This run uses the IHP SG13G2 PDK with a modified .lib file. The gates' delay, capacitance and power values were changed, so the results differ from those of the original IHP SG13G2. The other PDK files (.lef, .gds, wire RC) are unchanged.

--- src/rtl/fg_prog_pkg.sv ---
// Shared types and defaults for the floating-gate programming sequencer.
// Latency: n/a (types and constants only).
// Backpressure: n/a.
package fg_prog_pkg;

    // Settle length used for the setup, gap and release phases unless overridden.
    localparam int SETTLE_CYC_DEF = 8;

    typedef enum logic [2:0] {
        ST_IDLE,
        ST_SETUP,
        ST_PULSE,
        ST_GAP,
        ST_MEAS,
        ST_RELEASE,
        ST_DONE
    } state_t;

    // Encoding matches the cmd_mode input field directly.
    typedef enum logic [1:0] {
        MODE_INJ  = 2'b00,
        MODE_TUN  = 2'b01,
        MODE_READ = 2'b10,
        MODE_BAD  = 2'b11
    } mode_t;

endpackage

--- src/rtl/fg_prog_timer.sv ---
// Loadable down-counter with an expire flag, shared by settle and pulse-width timing.
// Latency: a load of V makes o_expire rise V cycles after the load edge.
// Backpressure: none; a load always wins over counting.
module fg_prog_timer #(
    parameter int W = 16
) (
    input  logic         clk,
    input  logic         rst_n,
    input  logic         i_load,
    input  logic [W-1:0] i_val,
    output logic         o_expire
);

    logic [W-1:0] r_cnt;

    // Reload on request, otherwise count down and park at zero.
    always_ff @(posedge clk or negedge rst_n) begin
        if (!rst_n) begin
            r_cnt <= '0;
        end else if (i_load) begin
            r_cnt <= i_val;
        end else if (r_cnt != '0) begin
            r_cnt <= r_cnt - W'(1);
        end
    end

    assign o_expire = (r_cnt == '0);

endmodule

--- src/rtl/fg_prog_sequencer.sv ---
// Row/column programming sequencer for one floating-gate island; optional abort via FG_PROG_ABORT_EN.
// Latency: controls from the cycle after accept; S + N*W + (N-1)*S + S (or S+1+S for read) cycles, then DONE.
// Backpressure: cmd_ready only in IDLE; cmd_valid while busy is ignored, nothing is queued.
module fg_prog_sequencer
    import fg_prog_pkg::*;
#(
    parameter int ROW_BITS   = 2,
    parameter int COL_BITS   = 4,
    parameter int CNT_W      = 8,
    parameter int PULSE_W    = 16,
    parameter int SETTLE_CYC = SETTLE_CYC_DEF
) (
    input  logic                clk,
    input  logic                rst_n,
    input  logic                cmd_valid,
    output logic                cmd_ready,
    input  logic [ROW_BITS-1:0] cmd_row,
    input  logic [COL_BITS-1:0] cmd_col,
    input  logic [1:0]          cmd_mode,
    input  logic [CNT_W-1:0]    cmd_pulses,
    input  logic [PULSE_W-1:0]  cmd_width,
`ifdef FG_PROG_ABORT_EN
    input  logic                abort,
`endif
    output logic [ROW_BITS-1:0] vdec_addr,
    output logic [COL_BITS-1:0] hdec_addr,
    output logic                vdec_en,
    output logic                hdec_en,
    output logic                drain_sel,
    output logic                prog_sw,
    output logic                gate_mux_en,
    output logic                inj_pulse,
    output logic                tun_pulse,
    output logic                meas_strobe,
    output logic                busy,
    output logic                done,
    output logic                err
);

    // The settle length shares the pulse-width timer, so it must fit in PULSE_W bits.
    localparam logic [PULSE_W-1:0] SETTLE_M1 = PULSE_W'(SETTLE_CYC - 1);

    state_t               r_state;
    state_t               w_nxt;
    mode_t                r_mode;
    mode_t                w_mode;
    mode_t                w_cmd_mode;
    logic [ROW_BITS-1:0]  r_row;
    logic [ROW_BITS-1:0]  w_row;
    logic [COL_BITS-1:0]  r_col;
    logic [COL_BITS-1:0]  w_col;
    logic [CNT_W-1:0]     r_left;
    logic [PULSE_W-1:0]   r_wm1;
    logic [PULSE_W-1:0]   w_tmr_val;
    logic                 w_tmr_load;
    logic                 w_expire;
    logic                 r_aborted;
    logic                 w_accept;
    logic                 w_start;
    logic                 w_bad;
    logic                 w_abort;
    logic                 w_active;

    fg_prog_timer #(
        .W(PULSE_W)
    ) u_timer (
        .clk      (clk),
        .rst_n    (rst_n),
        .i_load   (w_tmr_load),
        .i_val    (w_tmr_val),
        .o_expire (w_expire)
    );

`ifdef FG_PROG_ABORT_EN
    // Abort only counts while the island is being driven before release.
    assign w_abort = abort && ((r_state == ST_SETUP) || (r_state == ST_PULSE) ||
                               (r_state == ST_GAP)   || (r_state == ST_MEAS));
`else
    assign w_abort = 1'b0;
`endif

    assign w_cmd_mode = mode_t'(cmd_mode);
    assign w_accept   = cmd_valid && cmd_ready;
    assign w_start    = w_accept && (w_cmd_mode != MODE_BAD);
    assign w_bad      = w_accept && (w_cmd_mode == MODE_BAD);

    // Outputs are registered from next state, so the accepting edge must see the new command fields.
    assign w_mode = w_start ? w_cmd_mode : r_mode;
    assign w_row  = w_start ? cmd_row    : r_row;
    assign w_col  = w_start ? cmd_col    : r_col;

    // Next-state decode and timer reload on every timed phase entry.
    always_comb begin
        w_nxt      = r_state;
        w_tmr_load = 1'b0;
        w_tmr_val  = '0;
        case (r_state)
            ST_IDLE: begin
                if (w_start) begin
                    w_nxt      = ST_SETUP;
                    w_tmr_load = 1'b1;
                    w_tmr_val  = SETTLE_M1;
                end
            end
            ST_SETUP: begin
                if (w_expire) begin
                    if (r_mode == MODE_READ) begin
                        w_nxt = ST_MEAS;
                    end else if (r_left == '0) begin
                        w_nxt      = ST_RELEASE;
                        w_tmr_load = 1'b1;
                        w_tmr_val  = SETTLE_M1;
                    end else begin
                        w_nxt      = ST_PULSE;
                        w_tmr_load = 1'b1;
                        w_tmr_val  = r_wm1;
                    end
                end
            end
            ST_PULSE: begin
                if (w_expire) begin
                    w_nxt      = (r_left > CNT_W'(1)) ? ST_GAP : ST_RELEASE;
                    w_tmr_load = 1'b1;
                    w_tmr_val  = SETTLE_M1;
                end
            end
            ST_GAP: begin
                if (w_expire) begin
                    w_nxt      = ST_PULSE;
                    w_tmr_load = 1'b1;
                    w_tmr_val  = r_wm1;
                end
            end
            ST_MEAS: begin
                w_nxt      = ST_RELEASE;
                w_tmr_load = 1'b1;
                w_tmr_val  = SETTLE_M1;
            end
            ST_RELEASE: begin
                if (w_expire) begin
                    w_nxt = ST_DONE;
                end
            end
            ST_DONE: begin
                w_nxt = ST_IDLE;
            end
            default: begin
                w_nxt = ST_IDLE;
            end
        endcase
        if (w_abort) begin
            w_nxt      = ST_RELEASE;
            w_tmr_load = 1'b1;
            w_tmr_val  = SETTLE_M1;
        end
    end

    // Addresses and enables are held from SETUP through RELEASE.
    assign w_active = (w_nxt != ST_IDLE) && (w_nxt != ST_DONE);

    // State, captured command and all registered outputs.
    always_ff @(posedge clk or negedge rst_n) begin
        if (!rst_n) begin
            r_state     <= ST_IDLE;
            r_mode      <= MODE_INJ;
            r_row       <= '0;
            r_col       <= '0;
            r_left      <= '0;
            r_wm1       <= '0;
            r_aborted   <= 1'b0;
            cmd_ready   <= 1'b0;
            busy        <= 1'b0;
            vdec_addr   <= '0;
            hdec_addr   <= '0;
            vdec_en     <= 1'b0;
            hdec_en     <= 1'b0;
            drain_sel   <= 1'b0;
            prog_sw     <= 1'b0;
            gate_mux_en <= 1'b0;
            inj_pulse   <= 1'b0;
            tun_pulse   <= 1'b0;
            meas_strobe <= 1'b0;
            done        <= 1'b0;
            err         <= 1'b0;
        end else begin
            r_state <= w_nxt;
            if (w_start) begin
                r_mode    <= w_cmd_mode;
                r_row     <= cmd_row;
                r_col     <= cmd_col;
                r_left    <= cmd_pulses;
                r_wm1     <= (cmd_width == '0) ? '0 : cmd_width - PULSE_W'(1);
                r_aborted <= 1'b0;
            end else if ((r_state == ST_PULSE) && w_expire) begin
                r_left <= r_left - CNT_W'(1);
            end
            if (w_abort) begin
                r_aborted <= 1'b1;
            end
            cmd_ready   <= (w_nxt == ST_IDLE);
            busy        <= (w_nxt != ST_IDLE);
            vdec_addr   <= w_active ? w_row : '0;
            hdec_addr   <= w_active ? w_col : '0;
            vdec_en     <= w_active;
            hdec_en     <= w_active;
            drain_sel   <= w_active && ((w_mode == MODE_INJ) || (w_mode == MODE_READ));
            prog_sw     <= w_active && ((w_mode == MODE_INJ) || (w_mode == MODE_TUN));
            gate_mux_en <= w_active && ((w_mode == MODE_INJ) || (w_mode == MODE_READ));
            inj_pulse   <= (w_nxt == ST_PULSE) && (w_mode == MODE_INJ);
            tun_pulse   <= (w_nxt == ST_PULSE) && (w_mode == MODE_TUN);
            meas_strobe <= (w_nxt == ST_MEAS);
            done        <= (w_nxt == ST_DONE);
            err         <= w_bad || ((w_nxt == ST_DONE) && r_aborted);
        end
    end

endmodule

--- config.mk ---
export PLATFORM = ihp-sg13g2
export DESIGN_NAME = fg_prog_sequencer
export DESIGN_NICKNAME = d
export VERILOG_FILES = /design/src/rtl/fg_prog_pkg.sv /design/src/rtl/fg_prog_timer.sv /design/src/rtl/fg_prog_sequencer.sv
export SDC_FILE = /design/constraint.sdc
export NUM_CORES = 1
export LEC_CHECK = 0
export BUFFER_PORTS_ARGS = -buffer_cell sg13g2_buf_1
export CAP_MARGIN = 0
export CORE_MARGIN = 22
export CORE_UTILIZATION = 51
export DETAILED_ROUTE_END_ITERATION = 6
export LIB_FILES = /design/modified/sg13g2_stdcell_typ_1p20V_25C.lib
export PLACE_DENSITY_LB_ADDON = 0.12
export SETUP_SLACK_MARGIN = 0.2
export SLEW_MARGIN = 20
export SYNTH_ARGS = -nofsm -noshare
export SYNTH_HDL_FRONTEND = slang
export SYNTH_SLANG_ARGS = --single-unit
--- constraint.sdc ---
create_clock -name clk -period 2.1 [get_ports clk]
set_input_delay 0.315 -clock clk [delete_from_list [all_inputs] [get_ports clk]]
set_output_delay 0.315 -clock clk [all_outputs]
set_load 0.01 [all_outputs]
--- ihp-sg13g2_excerpts/config.mk ---
# Some lines of ihp-sg13g2/config.mk
# The design's config.mk overrides what is set with ?=.
export DONT_USE_CELLS += \
sg13g2_lgcp_1 \
sg13g2_sighold \
sg13g2_slgcp_1 \
sg13g2_dfrbp_2
export CORE_MARGIN ?= 17.5
export PLACE_DENSITY ?= 0.65
export MIN_ROUTING_LAYER    ?= Metal2
export MAX_ROUTING_LAYER    ?= Metal5
--- ihp-sg13g2_excerpts/tech.lef ---
# Some lines of ihp-sg13g2/lef/sg13g2_tech.lef
LAYER Metal1
  TYPE ROUTING ;
  DIRECTION HORIZONTAL ;
  PITCH 0.42 ;
  WIDTH 0.16 ;
END Metal1
LAYER Metal2
  TYPE ROUTING ;
  DIRECTION VERTICAL ;
  PITCH 0.48 ;
  WIDTH 0.20 ;
END Metal2
LAYER Metal3
  TYPE ROUTING ;
  DIRECTION HORIZONTAL ;
  PITCH 0.42 ;
  WIDTH 0.20 ;
END Metal3
LAYER Metal4
  TYPE ROUTING ;
  DIRECTION VERTICAL ;
  PITCH 0.48 ;
  WIDTH 0.20 ;
END Metal4
LAYER Metal5
  TYPE ROUTING ;
  DIRECTION HORIZONTAL ;
  PITCH 0.42 ;
  WIDTH 0.20 ;
END Metal5
# Some lines of ihp-sg13g2/lef/sg13g2_stdcell.lef
SITE CoreSite
  CLASS CORE ;
  SIZE 0.48 BY 3.78 ;
END CoreSite
--- ihp-sg13g2_excerpts/setRC.tcl ---
# Some lines of ihp-sg13g2/setRC.tcl
# kohm/um and pF/um, for estimates until the routed wires are extracted.
set_layer_rc -layer Metal2 -resistance 2.53519E-03 -capacitance 1.69121E-04
set_layer_rc -layer Metal3 -resistance 1.54329E-03 -capacitance 1.82832E-04
set_layer_rc -layer Metal4 -resistance 6.31424E-04 -capacitance 1.66454E-04
set_layer_rc -layer Metal5 -resistance 6.84051E-04 -capacitance 8.57431E-05
set_wire_rc -signal -resistance 2.07259E-03 -capacitance 1.73072E-04
set_wire_rc -clock -resistance 2.48603E-03 -capacitance 1.44812E-04
--- ihp-sg13g2_excerpts/modified/cells.lib ---
/* Modified .lib (not the original IHP SG13G2 values) */
/* Excerpt of the modified library that the flow read. Cells: for some kinds of gate, the type with
   the most instances after synthesis. It also covers part of the worst setup path after layout.
   Some of that path's arcs have their delay table, with only the index points near the path's slews
   and loads. Where several tables fit an arc's edges, the slowest sets its delay; tables that set
   no delay on this path are left out. The other tables are samples, cut to their first index
   points. Other cells, attributes and tables are omitted. */
/* /design/modified/sg13g2_stdcell_typ_1p20V_25C.lib (modified) */
library (sg13g2_stdcell_typ_1p20V_25C) {
  delay_model : table_lookup;
  capacitive_load_unit (1,pf);
  leakage_power_unit : "1pW";
  time_unit : "1ns";
  voltage_unit : "1V";
  input_threshold_pct_fall : 50;
  input_threshold_pct_rise : 50;
  nom_voltage : 1.2;
  output_threshold_pct_fall : 50;
  output_threshold_pct_rise : 50;
  slew_lower_threshold_pct_fall : 20;
  slew_lower_threshold_pct_rise : 20;
  slew_upper_threshold_pct_fall : 80;
  slew_upper_threshold_pct_rise : 80;
  power_lut_template (POWER_7x7ds1) {
    variable_1 : input_transition_time;
    variable_2 : total_output_net_capacitance;
  }
  lu_table_template (TIMING_DELAY_7x7ds1) {
    variable_1 : input_net_transition;
    variable_2 : total_output_net_capacitance;
  }
  power_lut_template (passive_POWER_7x1ds1) {
    variable_1 : input_transition_time;
  }
  cell (sg13g2_a22oi_1) {
    area : 10.8486;
    cell_leakage_power : 74.9871;
    pin (Y) {
      direction : "output";
      function : "!((A1*A2)+(B1*B2))";
      timing () {
        related_pin : "A1";
        timing_sense : negative_unate;
        timing_type : combinational;
        cell_rise (TIMING_DELAY_7x7ds1) {
          index_1 ("0.0186, 0.0966, 0.174");
          index_2 ("0.001, 0.0234, 0.039");
          values ( \
            "0.0681349, 0.233793, 0.347434", \
            "0.103355, 0.275759, 0.389869", \
            "0.1243, 0.31069, 0.425821" \
          );
        }
      }
    }
    pin (A1) {
      direction : "input";
      capacitance : 0.00325879;
      rise_capacitance : 0.0032346;
      fall_capacitance : 0.00328298;
    }
    pin (A2) {
      direction : "input";
      capacitance : 0.00325047;
      rise_capacitance : 0.00330441;
      fall_capacitance : 0.00319655;
    }
    pin (B1) {
      direction : "input";
      capacitance : 0.00318976;
      rise_capacitance : 0.0033338;
      fall_capacitance : 0.00304573;
    }
    pin (B2) {
      direction : "input";
      capacitance : 0.00316616;
      rise_capacitance : 0.00323273;
      fall_capacitance : 0.0030996;
    }
  }
  cell (sg13g2_and2_1) {
    area : 9.072;
    cell_leakage_power : 114.216;
    pin (X) {
      direction : "output";
      function : "(A*B)";
      timing () {
        related_pin : "A";
        timing_sense : positive_unate;
        timing_type : combinational;
        cell_rise (TIMING_DELAY_7x7ds1) {
          index_1 ("0.0186, 0.0966");
          index_2 ("0.001, 0.0234, 0.039");
          values ( \
            "0.0749162, 0.152643, 0.202027", \
            "0.111291, 0.190117, 0.239415" \
          );
        }
      }
    }
    pin (A) {
      direction : "input";
      capacitance : 0.00361044;
      rise_capacitance : 0.00361301;
      fall_capacitance : 0.00360785;
    }
    pin (B) {
      direction : "input";
      capacitance : 0.00360129;
      rise_capacitance : 0.00367709;
      fall_capacitance : 0.00352549;
    }
  }
  cell (sg13g2_buf_1) {
    area : 7.2576;
    cell_leakage_power : 109.214;
    pin (X) {
      direction : "output";
      function : "A";
    }
    pin (A) {
      direction : "input";
      capacitance : 0.00269343;
      rise_capacitance : 0.00272835;
      fall_capacitance : 0.00265852;
    }
  }
  cell (sg13g2_buf_2) {
    area : 9.072;
    pin (X) {
      direction : "output";
      function : "A";
      timing () {
        related_pin : "A";
        timing_sense : positive_unate;
        timing_type : combinational;
        cell_rise (TIMING_DELAY_7x7ds1) {
          index_1 ("0.0966, 0.174, 0.3294");
          index_2 ("0.001, 0.0468");
          values ( \
            "0.0841576, 0.148251", \
            "0.10596, 0.171386", \
            "0.137513, 0.206745" \
          );
        }
      }
    }
    pin (A) {
      direction : "input";
      capacitance : 0.00311692;
      rise_capacitance : 0.00316897;
      fall_capacitance : 0.00306487;
    }
  }
  cell (sg13g2_dfrbpq_1) {
    area : 48.9888;
    cell_leakage_power : 464.57;
    pin (Q) {
      direction : "output";
      function : "IQ";
    }
    pin (CLK) {
      direction : "input";
      capacitance : 0.0034621;
      rise_capacitance : 0.00371169;
      fall_capacitance : 0.00317091;
      internal_power () {
        rise_power (passive_POWER_7x1ds1) {
          index_1 ("0.0186, 0.0966");
          values ( \
            "0.00773276, 0.00746235" \
          );
        }
      }
    }
    pin (D) {
      direction : "input";
      capacitance : 0.00177452;
      rise_capacitance : 0.00176191;
      fall_capacitance : 0.00178715;
    }
    pin (RESET_B) {
      direction : "input";
      capacitance : 0.00635832;
      rise_capacitance : 0.00637074;
      fall_capacitance : 0.00634798;
    }
    ff (IQ,IQN) {
      clear : "RESET_B'";
      clocked_on : "CLK";
      next_state : "D";
    }
  }
  cell (sg13g2_dfrbpq_2) {
    area : 50.8032;
    pin (Q) {
      direction : "output";
      function : "IQ";
      timing () {
        related_pin : "CLK";
        timing_sense : non_unate;
        timing_type : rising_edge;
        cell_fall (TIMING_DELAY_7x7ds1) {
          index_1 ("0.0186, 0.0966");
          index_2 ("0.001, 0.0468");
          values ( \
            "0.235182, 0.323128", \
            "0.288166, 0.37601" \
          );
        }
      }
    }
    pin (CLK) {
      direction : "input";
      capacitance : 0.00347382;
      rise_capacitance : 0.00372384;
      fall_capacitance : 0.00318214;
    }
    pin (D) {
      direction : "input";
      capacitance : 0.0017791;
      rise_capacitance : 0.00176666;
      fall_capacitance : 0.00179155;
    }
    pin (RESET_B) {
      direction : "input";
      capacitance : 0.0064134;
      rise_capacitance : 0.00642635;
      fall_capacitance : 0.00640261;
    }
    ff (IQ,IQN) {
      clear : "RESET_B'";
      clocked_on : "CLK";
      next_state : "D";
    }
  }
  cell (sg13g2_inv_1) {
    area : 5.4432;
    cell_leakage_power : 68.0435;
    pin (Y) {
      direction : "output";
      function : "!(A)";
      timing () {
        related_pin : "A";
        timing_sense : negative_unate;
        timing_type : combinational;
        cell_rise (TIMING_DELAY_7x7ds1) {
          index_1 ("0.0186, 0.0966");
          index_2 ("0.001, 0.0234, 0.039");
          values ( \
            "0.0189195, 0.0781051, 0.117886", \
            "0.0366467, 0.117189, 0.158555" \
          );
        }
      }
    }
    pin (A) {
      direction : "input";
      capacitance : 0.0040431;
      rise_capacitance : 0.00411607;
      fall_capacitance : 0.00397015;
    }
  }
  cell (sg13g2_mux2_1) {
    area : 18.144;
    cell_leakage_power : 177.364;
    pin (X) {
      direction : "output";
      function : "(!S*A0)+(S*A1)";
      timing () {
        related_pin : "A0";
        timing_sense : positive_unate;
        timing_type : combinational;
        cell_rise (TIMING_DELAY_7x7ds1) {
          index_1 ("0.0186, 0.0966, 0.174");
          index_2 ("0.001, 0.0234");
          values ( \
            "0.112756, 0.213546", \
            "0.163441, 0.264706", \
            "0.197932, 0.300472" \
          );
        }
      }
    }
    pin (A0) {
      direction : "input";
      capacitance : 0.00394838;
      rise_capacitance : 0.00400867;
      fall_capacitance : 0.00388807;
    }
    pin (A1) {
      direction : "input";
      capacitance : 0.00409615;
      rise_capacitance : 0.0041562;
      fall_capacitance : 0.00403609;
    }
    pin (S) {
      direction : "input";
      capacitance : 0.00717144;
      rise_capacitance : 0.00723716;
      fall_capacitance : 0.00710572;
    }
  }
  cell (sg13g2_nand2_1) {
    area : 7.2576;
    cell_leakage_power : 85.3079;
    pin (Y) {
      direction : "output";
      function : "!(A*B)";
    }
    pin (A) {
      direction : "input";
      capacitance : 0.00435775;
      rise_capacitance : 0.00442074;
      fall_capacitance : 0.00429477;
    }
    pin (B) {
      direction : "input";
      capacitance : 0.00449696;
      rise_capacitance : 0.00467501;
      fall_capacitance : 0.0043189;
    }
  }
  cell (sg13g2_nand3_1) {
    area : 9.072;
    pin (Y) {
      direction : "output";
      function : "!(A*B*C)";
      timing () {
        related_pin : "C";
        timing_sense : negative_unate;
        timing_type : combinational;
        cell_fall (TIMING_DELAY_7x7ds1) {
          index_1 ("0.0186, 0.0966");
          index_2 ("0.001, 0.0234");
          values ( \
            "0.0937278, 0.315721", \
            "0.135944, 0.366971" \
          );
        }
      }
    }
    pin (A) {
      direction : "input";
      capacitance : 0.00434845;
      rise_capacitance : 0.00440277;
      fall_capacitance : 0.00429414;
    }
    pin (B) {
      direction : "input";
      capacitance : 0.00454433;
      rise_capacitance : 0.00470351;
      fall_capacitance : 0.00438515;
    }
    pin (C) {
      direction : "input";
      capacitance : 0.00449855;
      rise_capacitance : 0.00468138;
      fall_capacitance : 0.00431572;
    }
  }
  cell (sg13g2_nand3b_1) {
    area : 12.7008;
    pin (Y) {
      direction : "output";
      function : "!(!A_N*B*C)";
      timing () {
        related_pin : "C";
        timing_sense : negative_unate;
        timing_type : combinational;
        cell_fall (TIMING_DELAY_7x7ds1) {
          index_1 ("0.0186, 0.0966");
          index_2 ("0.001, 0.0234");
          values ( \
            "0.0987849, 0.32195", \
            "0.139764, 0.3722" \
          );
        }
      }
    }
    pin (A_N) {
      direction : "input";
      capacitance : 0.00335607;
      rise_capacitance : 0.00340131;
      fall_capacitance : 0.00331081;
    }
    pin (B) {
      direction : "input";
      capacitance : 0.00448937;
      rise_capacitance : 0.00464897;
      fall_capacitance : 0.00432974;
    }
    pin (C) {
      direction : "input";
      capacitance : 0.00451466;
      rise_capacitance : 0.00469784;
      fall_capacitance : 0.00433148;
    }
  }
  cell (sg13g2_nor2_1) {
    area : 7.2576;
    cell_leakage_power : 45.6079;
    pin (Y) {
      direction : "output";
      function : "!(A+B)";
      internal_power () {
        related_pin : "B";
        rise_power (POWER_7x7ds1) {
          index_1 ("0.0186, 0.0966");
          index_2 ("0.001, 0.0234");
          values ( \
            "0.00180351, 0.00214083", \
            "0.00173615, 0.00193633" \
          );
        }
      }
    }
    pin (A) {
      direction : "input";
      capacitance : 0.00468265;
      rise_capacitance : 0.00463876;
      fall_capacitance : 0.00472654;
    }
    pin (B) {
      direction : "input";
      capacitance : 0.00449535;
      rise_capacitance : 0.00460887;
      fall_capacitance : 0.00438182;
    }
  }
  cell (sg13g2_nor4_2) {
    area : 21.7728;
    pin (Y) {
      direction : "output";
      function : "!(A+B+C+D)";
      timing () {
        related_pin : "A";
        timing_sense : negative_unate;
        timing_type : combinational;
        cell_rise (TIMING_DELAY_7x7ds1) {
          index_1 ("0.0186, 0.0966");
          index_2 ("0.001, 0.0468, 0.078");
          values ( \
            "0.131221, 0.455615, 0.673183", \
            "0.161259, 0.486302, 0.704651" \
          );
        }
      }
    }
    pin (A) {
      direction : "input";
      capacitance : 0.00886868;
      rise_capacitance : 0.00876622;
      fall_capacitance : 0.00897112;
    }
    pin (B) {
      direction : "input";
      capacitance : 0.00880443;
      rise_capacitance : 0.00877771;
      fall_capacitance : 0.00883113;
    }
    pin (C) {
      direction : "input";
      capacitance : 0.00873497;
      rise_capacitance : 0.00877823;
      fall_capacitance : 0.00869171;
    }
    pin (D) {
      direction : "input";
      capacitance : 0.00852231;
      rise_capacitance : 0.00880677;
      fall_capacitance : 0.00823786;
    }
  }
  cell (sg13g2_o21ai_1) {
    area : 9.072;
    cell_leakage_power : 100.046;
    pin (Y) {
      direction : "output";
      function : "!((A1+A2)*B1)";
      timing () {
        related_pin : "A2";
        timing_sense : negative_unate;
        timing_type : combinational;
        cell_rise (TIMING_DELAY_7x7ds1) {
          index_1 ("0.0186, 0.0966");
          index_2 ("0.001, 0.0234");
          values ( \
            "0.0555596, 0.205546", \
            "0.0835025, 0.239392" \
          );
        }
      }
      internal_power () {
        related_pin : "B1";
        rise_power (POWER_7x7ds1) {
          index_1 ("0.0186, 0.0966, 0.174");
          index_2 ("0.001, 0.0234, 0.039");
          values ( \
            "0.00139817, 0.00182217, 0.00181587", \
            "0.00127155, 0.00162731, 0.00165948", \
            "0.00139397, 0.00150788, 0.00162045" \
          );
        }
      }
    }
    pin (A1) {
      direction : "input";
      capacitance : 0.00374242;
      rise_capacitance : 0.00384524;
      fall_capacitance : 0.0036396;
    }
    pin (A2) {
      direction : "input";
      capacitance : 0.00370807;
      rise_capacitance : 0.00391557;
      fall_capacitance : 0.00350056;
    }
    pin (B1) {
      direction : "input";
      capacitance : 0.00356269;
      rise_capacitance : 0.00366258;
      fall_capacitance : 0.0034628;
    }
  }
  cell (sg13g2_or4_1) {
    area : 14.5152;
    cell_leakage_power : 89.3585;
    pin (X) {
      direction : "output";
      function : "(A+B+C+D)";
      timing () {
        related_pin : "A";
        timing_sense : positive_unate;
        timing_type : combinational;
        cell_rise (TIMING_DELAY_7x7ds1) {
          index_1 ("0.0186, 0.0966");
          index_2 ("0.001, 0.0234");
          values ( \
            "0.106729, 0.216762", \
            "0.174795, 0.284586" \
          );
        }
      }
    }
    pin (A) {
      direction : "input";
      capacitance : 0.00284664;
      rise_capacitance : 0.00286112;
      fall_capacitance : 0.00283215;
    }
    pin (B) {
      direction : "input";
      capacitance : 0.00274687;
      rise_capacitance : 0.00278548;
      fall_capacitance : 0.00270827;
    }
    pin (C) {
      direction : "input";
      capacitance : 0.00271083;
      rise_capacitance : 0.00276691;
      fall_capacitance : 0.00265476;
    }
    pin (D) {
      direction : "input";
      capacitance : 0.00262052;
      rise_capacitance : 0.00273523;
      fall_capacitance : 0.00250581;
    }
  }
  cell (sg13g2_xnor2_1) {
    area : 14.5152;
    cell_leakage_power : 140.232;
    pin (Y) {
      direction : "output";
      function : "!(A^B)";
    }
    pin (A) {
      direction : "input";
      capacitance : 0.00646506;
      rise_capacitance : 0.00650323;
      fall_capacitance : 0.00642689;
    }
    pin (B) {
      direction : "input";
      capacitance : 0.00585156;
      rise_capacitance : 0.00587605;
      fall_capacitance : 0.00582706;
    }
  }
  cell (sg13g2_xor2_1) {
    area : 14.5152;
    pin (X) {
      direction : "output";
      function : "(A^B)";
      timing () {
        related_pin : "B";
        timing_sense : positive_unate;
        timing_type : combinational;
        when : "!A";
        cell_fall (TIMING_DELAY_7x7ds1) {
          index_1 ("0.0966, 0.174, 0.3294");
          index_2 ("0.001, 0.0234");
          values ( \
            "0.148075, 0.230385", \
            "0.176132, 0.260513", \
            "0.215908, 0.304408" \
          );
        }
      }
    }
    pin (A) {
      direction : "input";
      capacitance : 0.00660706;
      rise_capacitance : 0.0066857;
      fall_capacitance : 0.00652841;
    }
    pin (B) {
      direction : "input";
      capacitance : 0.00590595;
      rise_capacitance : 0.00599929;
      fall_capacitance : 0.00581262;
    }
  }
}
The following results are with the modified .lib, not the original.
After elaboration in Yosys (flattened, before gate mapping)
Index checks and enable logic that the tools add are counted.
{ "totals": {"reg_bits": 67, "in_bits": 35, "output_inout_bits": 18, "word_cells": 90} }
{ "op_classes": {"add_sub_neg": 3, "order_cmp": 1, "n_eq_ne": 14, "n_mux": 31, "n_reduce_logical": 22} }
{ "op_table": {"columns": ["cell", "count"], "rows": [
  ["16-bit 2-to-1 mux", 7],
  ["16-bit one-hot mux with 5 select lines", 1],
  ["16-bit zero test", 2],
  ["16-bit by 1-bit subtractor with 16-bit output, second input constant", 2],
  ["3-bit 2-to-1 mux", 10],
  ["3-bit one-hot mux with 6 select lines", 1],
  ["8-bit 2-to-1 mux", 2],
  ["16-bit nonzero test", 1],
  ["3-bit equality test, second input constant", 4],
  ["3-bit by 2-bit equality test with 1-bit output, second input constant", 3],
  ["1-bit logical AND", 9],
  ["8-bit by 1-bit > comparator with 1-bit output, second input constant", 1],
  ["8-bit zero test", 1],
  ["4-bit 2-to-1 mux", 2],
  ["8-bit by 1-bit subtractor with 8-bit output, second input constant", 1],
  ["2-bit equality test, second input constant", 3],
  ["3-bit zero test", 2],
  ["2-bit 2-to-1 mux", 3],
  ["1-bit 2-to-1 mux", 4],
  ["1-bit one-hot mux with 4 select lines", 1],
  ["2-bit nonzero test", 2],
  ["3-bit by 1-bit equality test with 1-bit output, second input constant", 1],
  ["3-bit != test, second input constant", 1],
  ["3-bit nonzero test", 1],
  ["5 further kinds", 6]
]} }

Logic depth before layout (Yosys ltp)
{ "logic_depth": {"depth_word": 8, "mapped_depth": 9, "mapped_depth_nobuf": 7} }

Modules after synthesis
From an unflattened synthesis, not the netlist that was laid out.
{ "unflattened": {"hier_cells": 384, "hier_area_um2": 6346.7} }
{ "modules_own_cells": {"columns": ["module", "instances", "cells_per_inst", "area_per_inst_um2", "seq_area_each_um2"], "rows": [
  ["fg_prog_sequencer", 1, 277, 4708.3, 2498.4],
  ["fg_prog_timer", 1, 107, 1638.4, 783.8]
]} }

Least setup slack after synthesis
OpenSTA, ideal clock, no wires.
{ "synth_timing": {"path_type": "input port to flip-flop", "from": "input port cmd_width[1]", "to": "register r_wm1[10]", "setup_time_ns": 0.205, "arrival_time_ns": 2.048, "t_required_ns": 1.895, "slack_ns": -0.152, "cell_stages": 6, "n_path_buf": 0, "path_cell_list": "nor4_2 nand3b_1 nand2b_2 nor3_2 and2_2 a221oi_1"} }
{ "synth_via": {"elab_chain_len": 2, "word_cells_on_any_way": 3, "classes_between": "add/sub (1); mux (1); reduce/logical (1)"} }
{ "synth_rtl": {"columns": ["item", "line_no", "source"], "rows": [
  ["start, declared", "fg_prog_sequencer.sv:21", "input logic [PULSE_W-1:0] cmd_width,"],
  ["16-bit by 1-bit subtractor with 16-bit output / 16-bit zero test (equally long branches)", "fg_prog_sequencer.sv:192", "r_wm1 <= (cmd_width == '0) ? '0 : cmd_width - PULSE_W'(1);"],
  ["16-bit 2-to-1 mux (*)", "fg_prog_sequencer.sv:192", null],
  ["end signal, assigned", "fg_prog_sequencer.sv:192", null],
  ["end, declared", "fg_prog_sequencer.sv:53", "logic [PULSE_W-1:0] r_wm1;"]
]} }
Every way passes the cells marked *; elsewhere a longest branch is shown, timed or not.
A chain may end at the register's enable or synchronous reset.

Worst setup path after layout
{ "layout_timing": {"from": "register u_timer.r_cnt[2]", "to": "register r_left[6]"} }
{ "layout_via": {"elab_chain_len": 3} }
{ "layout_rtl": {"columns": ["item", "line_no", "source"], "rows": [
  ["start, declared", "fg_prog_timer.sv:14", "logic [W-1:0] r_cnt;"],
  ["start signal, assigned", "fg_prog_timer.sv:21", "r_cnt <= i_val;"],
  ["start signal, assigned", "fg_prog_timer.sv:23", "r_cnt <= r_cnt - W'(1);"],
  ["16-bit zero test", "fg_prog_timer.sv:27", "assign o_expire = (r_cnt == '0);"],
  ["1-bit logical AND", "fg_prog_sequencer.sv:194", "end else if ((r_state == ST_PULSE) && w_expire) begin"],
  ["2-bit nonzero test (no source line)", null, null],
  ["end signal, assigned", "fg_prog_sequencer.sv:191", "r_left <= cmd_pulses;"],
  ["end signal, assigned", "fg_prog_sequencer.sv:195", "r_left <= r_left - CNT_W'(1);"],
  ["end, declared", "fg_prog_sequencer.sv:52", "logic [CNT_W-1:0] r_left;"]
]} }
No other way between the ends.

The excerpt's cells in the synthesized netlist
{ "synth_cell_usage": {"columns": ["cell", "count", "area_um2"], "rows": [
  ["dfrbpq_1", 67, 3282.2],
  ["nor2_1", 38, 275.8],
  ["o21ai_1", 31, 281.2],
  ["nand2_1", 25, 181.4],
  ["a22oi_1", 17, 184.4],
  ["buf_1", 16, 116.1],
  ["xnor2_1", 13, 188.7],
  ["inv_1", 13, 70.8],
  ["xor2_1", 11, 159.7],
  ["and2_1", 9, 81.6],
  ["mux2_1", 7, 127.0],
  ["nand3b_1", 5, 63.5],
  ["nand3_1", 5, 45.4],
  ["nor4_2", 4, 87.1],
  ["or4_1", 4, 58.1],
  ["buf_2", 1, 9.1],
  ["other types (16)", 88, 919.9],
  ["all cells", 354, 6132.0]
]} }

Cell delays on the worst setup path of the routed design
With extracted wires. A load is pins plus wire; the timer also models wire resistance, so a delay can differ from the table's value at that load.
{ "layout_path_start": {"path_type": "flip-flop to flip-flop", "launch_clk_at_ns": 0.3171} }
{ "layout_path_arcs": {"columns": ["cell", "arc", "edges", "wire_delay_in_ns", "input_transition_ns", "output_load_pF", "arc_delay_ns", "out_arrival_ns"], "rows": [
  ["dfrbpq_2", "CLK to Q", "rise to fall", 0.0000, 0.0304, 0.0229, 0.2852, 0.6022],
  ["nor4_2", "A to Y", "fall to rise", 0.0002, 0.0671, 0.0108, 0.2194, 0.8218],
  ["buf_1", "A to X", "rise to rise", 0.0001, 0.1793, 0.0077, 0.1123, 0.9342],
  ["nand3_1", "C to Y", "rise to fall", 0.0001, 0.0405, 0.0086, 0.1822, 1.1165],
  ["buf_2", "A to X", "fall to fall", 0.0001, 0.1927, 0.0220, 0.1395, 1.2561],
  ["nor4_2", "A to Y", "fall to rise", 0.0003, 0.0452, 0.0125, 0.2231, 1.4795],
  ["buf_2", "A to X", "rise to rise", 0.0002, 0.2224, 0.0111, 0.1304, 1.6101],
  ["nand3b_1", "C to Y", "rise to fall", 0.0001, 0.0374, 0.0075, 0.1738, 1.7840],
  ["xor2_1", "B to X", "fall to fall", 0.0001, 0.1482, 0.0045, 0.1797, 1.9638],
  ["o21ai_1", "A2 to Y", "fall to rise", 0.0000, 0.0892, 0.0037, 0.0994, 2.0632]
]} }
{ "layout_path_end": {"arrival_time_ns": 2.0632, "t_required_ns": 2.2332, "slack_ns": 0.1700} }

The following results are with the modified .lib, not the original.
==> flow_summary.ini <==
[layout]
area_growth_pct = 25.80
finalNetCount = 529
drive_gt1_share_pct = 15.64
fin_util_pct = 66.60
n_antenna_cell = 0

[cts]
clk_latency_ps = 320
cts_root_buf = buf_4
hold_buffers = 0
clock_sinks = 67
cts_tree = done
path_clk_slew_ps = 30
htree_num_levels = 4
numCtsBuffers = 17
cts.path.max_buffers = 2

[pwr]
clock_power_share_pct = 23.0
p_int_w = 0.002635
swShare_pct = 33.80
peakVddDrop_v = 0.005131
p_leak_nw = 241.3
p_seq_share_pct = 50.5
p_per_area_nw_per_um2 = 516.0
combPwrFrac_pct = 26.5
p_sw_w = 0.001345

[min_path]
hold_path_class = input port to register
hold_start = cmd_pulses[4]

[detailed_routing]
drc = 0
drt-wirelength-per-cell_um = 23.02
wirelength_um = 11620
drtAntennaViolNets = 0
drt_iter0_drc = 161
dr_total_vias = 2975
avgViaCountPerCell = 5.891
drtPass1Iterations = 4

[floorplanning]
die_w_um = 153.7
die_y_um = 153.7
nWellTaps = 0
core_um2 = 11580
rows = 28
initial_core_util_pct = 52.94
die-area_um2 = 23610
pin_count = 53

[yosys]
synth_nets = 389
synth_area_per_cell_um2 = 17.32
synth_top_flop_cell = dfrbpq_1
synth-seq-area-share_pct = 53.53
synth_seq_cells = 67
synth_top_cell_by_area = dfrbpq_1
synth.most_common_cell = dfrbpq_1
synthCells = 354
netlist.area_leader.share_pct = 53.53
synth_area_leaders = dfrbpq_1, o21ai_1, nor2_1
synthTopCellsByCount = dfrbpq_1, nor2_1, o21ai_1, nand2_1, nor3_1
synthMuxAreaShare_pct = 2.397
synthDistinctLibCells = 32
yosys.area_share.simple_pct = 23.29
synthXorXnorAreaFrac_pct = 5.681
synth_compound_area_share_pct = 11.91
synth_comb_area_leader = simple AND/OR/NAND/NOR gates
syn_area_um2 = 6133
ys_warn_count = 1

[worst_setup_path]
start_kind = register
arrival_ps = 2060
reg2reg_depth = 9
crit_end = r_left[6]
r2r-start = u_timer.r_cnt[2]
startpoint = u_timer.r_cnt[2]
cp.required_ps = 2230
r2r_setup_slack_ps = 170
worstSetupPathType = register to register
crit_fanout = 4
r2r_end = r_left[6]
critPathCaptureType = register

[timing]
layout_min_cycle_time_ps = 1930
drv_slew = 0
setup_tns_ps = 0
fmax_mhz = 518.1
drv_fanout = 1
rsz0062_at_grt = true
fin_skew_ps = 5.497
max_slew_margin_pct = 86.37
layout_worst_path_cycle_share_pct = 91.90
finalSetupViolations = 0
worstMarginPinSlew_ps = 341.7
final-hold-violation-count = 0

[global_routing]
gr-total-overflow = 0
antenna_found_initial = 0
grt_pass1_wl_um = 17910
grt_pass1_vias = 2894
grt_max_degree = 17
grtUsageTotal_pct = 6.632

[status]
status = finished, violations left
violations = max-fanout violations

[place]
io_buffers = 52
dpl.hpwl_um = 8661
gp_congestion = 0.5004

[run]
drv_cap = 0
==> power by group through the flow <==
stage	Clock (W)	Combinational (W)	Sequential (W)
after floorplan	0	0.000665	0.00198
after global placement	0	0.000929	0.00200
after detailed placement	0	0.000944	0.00201
after CTS	0.000929	0.000988	0.00201
after global routing	0.000987	0.00117	0.00206
final	0.000914	0.00105	0.00201
==> per-layer routing <==
layer	share of wire, %	vias to the layer above	wire length [µm]	track usage (%)
Metal1	-	1592	-	-
Metal2	57	1320	6660	18.18
Metal3	40	63	4613	9.426
Metal4	3.0	0	350	0
Metal5	0	-	0	0
==> placed cells by master (no fill, tap or decap), types with 7 or more instances in the layout <==
cell type  instances
buf_1            116
dfrbpq_1          60
o21ai_1           31
nor2_1            29
inv_1             25
nand2_1           22
nor3_1            20
a22oi_1           17
buf_8             17
xnor2_1           13
a21oi_1           12
buf_2             12
xor2_1            11
a21o_1            10
buf_4             10
nor2_2             9
and2_1             9
nor4_2             8
mux2_1             7
nor2b_1            7
dfrbpq_2           7
==> area by class of cell <==
class	instances	area (µm²)
multi-input combinational	257	2780
clock inverter	13	70.76
timing repair buffer	138	1105
clock buffer	17	391.9
inverter	13	72.58
sequential	67	3295
fill	603	3868
==> how the worst min path moves through the flow <==
stage / depth (start not counted) / slack (ps) / end
after detailed placement: 2 / 390 / u_timer.r_cnt[15]
after global routing: 3 / 180 / r_left[4]
after CTS: 3 / 180 / r_left[4]
final: 3 / 190 / r_left[4]
after global placement: 2 / 400 / u_timer.r_cnt[15]
after floorplan: 2 / 370 / u_timer.r_cnt[15]
==> sequential cells by signal, summed over array words and instances (netlist names) <==
signal         count
r_wm1             16
u_timer.r_cnt     16
r_left             8
hdec_addr          4
r_col              4
r_state            3
r_mode             2
r_row              2
vdec_addr          2
busy               1
cmd_ready          1
done               1
err                1
gate_mux_en        1
hdec_en            1
inj_pulse          1
meas_strobe        1
prog_sw            1
tun_pulse          1
==> critical path: stages (launching register included) <==
cell	delay [ps]
dfrbpq_2	290
nor4_2	220
buf_1	110
nand3_1	180
buf_2	140
nor4_2	220
buf_2	130
nand3b_1	170
xor2_1	180
o21ai_1	100
==> kinds of logic (layout without fill, tap and decap cells) <==
kind of cell | Yosys count | after routing
DFF | 67 | 67
and+or+nand+nor | 153 | 153
xor gates and xnor gates | 24 | 24
muxes | 8 | 8
buffers and inverters | 30 | 181
AOI/OAI and AO/OA | 72 | 72
==> timing repair <==
action,4_1_cts,5_1_grt
setup buffers,11,24
pin swaps,13,26
endpoints found under the hold margin,0,0
gates resized for setup,10,23
endpoints found under the setup margin,30,30
==> per-stage QoR <==
stage / cells / worst slack (ps) / instance area (µm²) / hold slack (ps) / power, W
finish: 505 / 170.0 / 7715 / 190.1 / 0.003981
global route: 505 / 48.29 / 7715 / 179.5 / 0.004211
CTS: 481 / 203.6 / 7437 / 182.3 / 0.003925
detailed placement: 440 / -55.97 / 6824 / 393.5 / 0.002957
global placement: 440 / 9.591 / 6824 / 395.3 / 0.002925
floorplan: 354 / -141.9 / 6202 / 371.3 / 0.002643
Note: power is estimated with default switching activity, not from simulation.
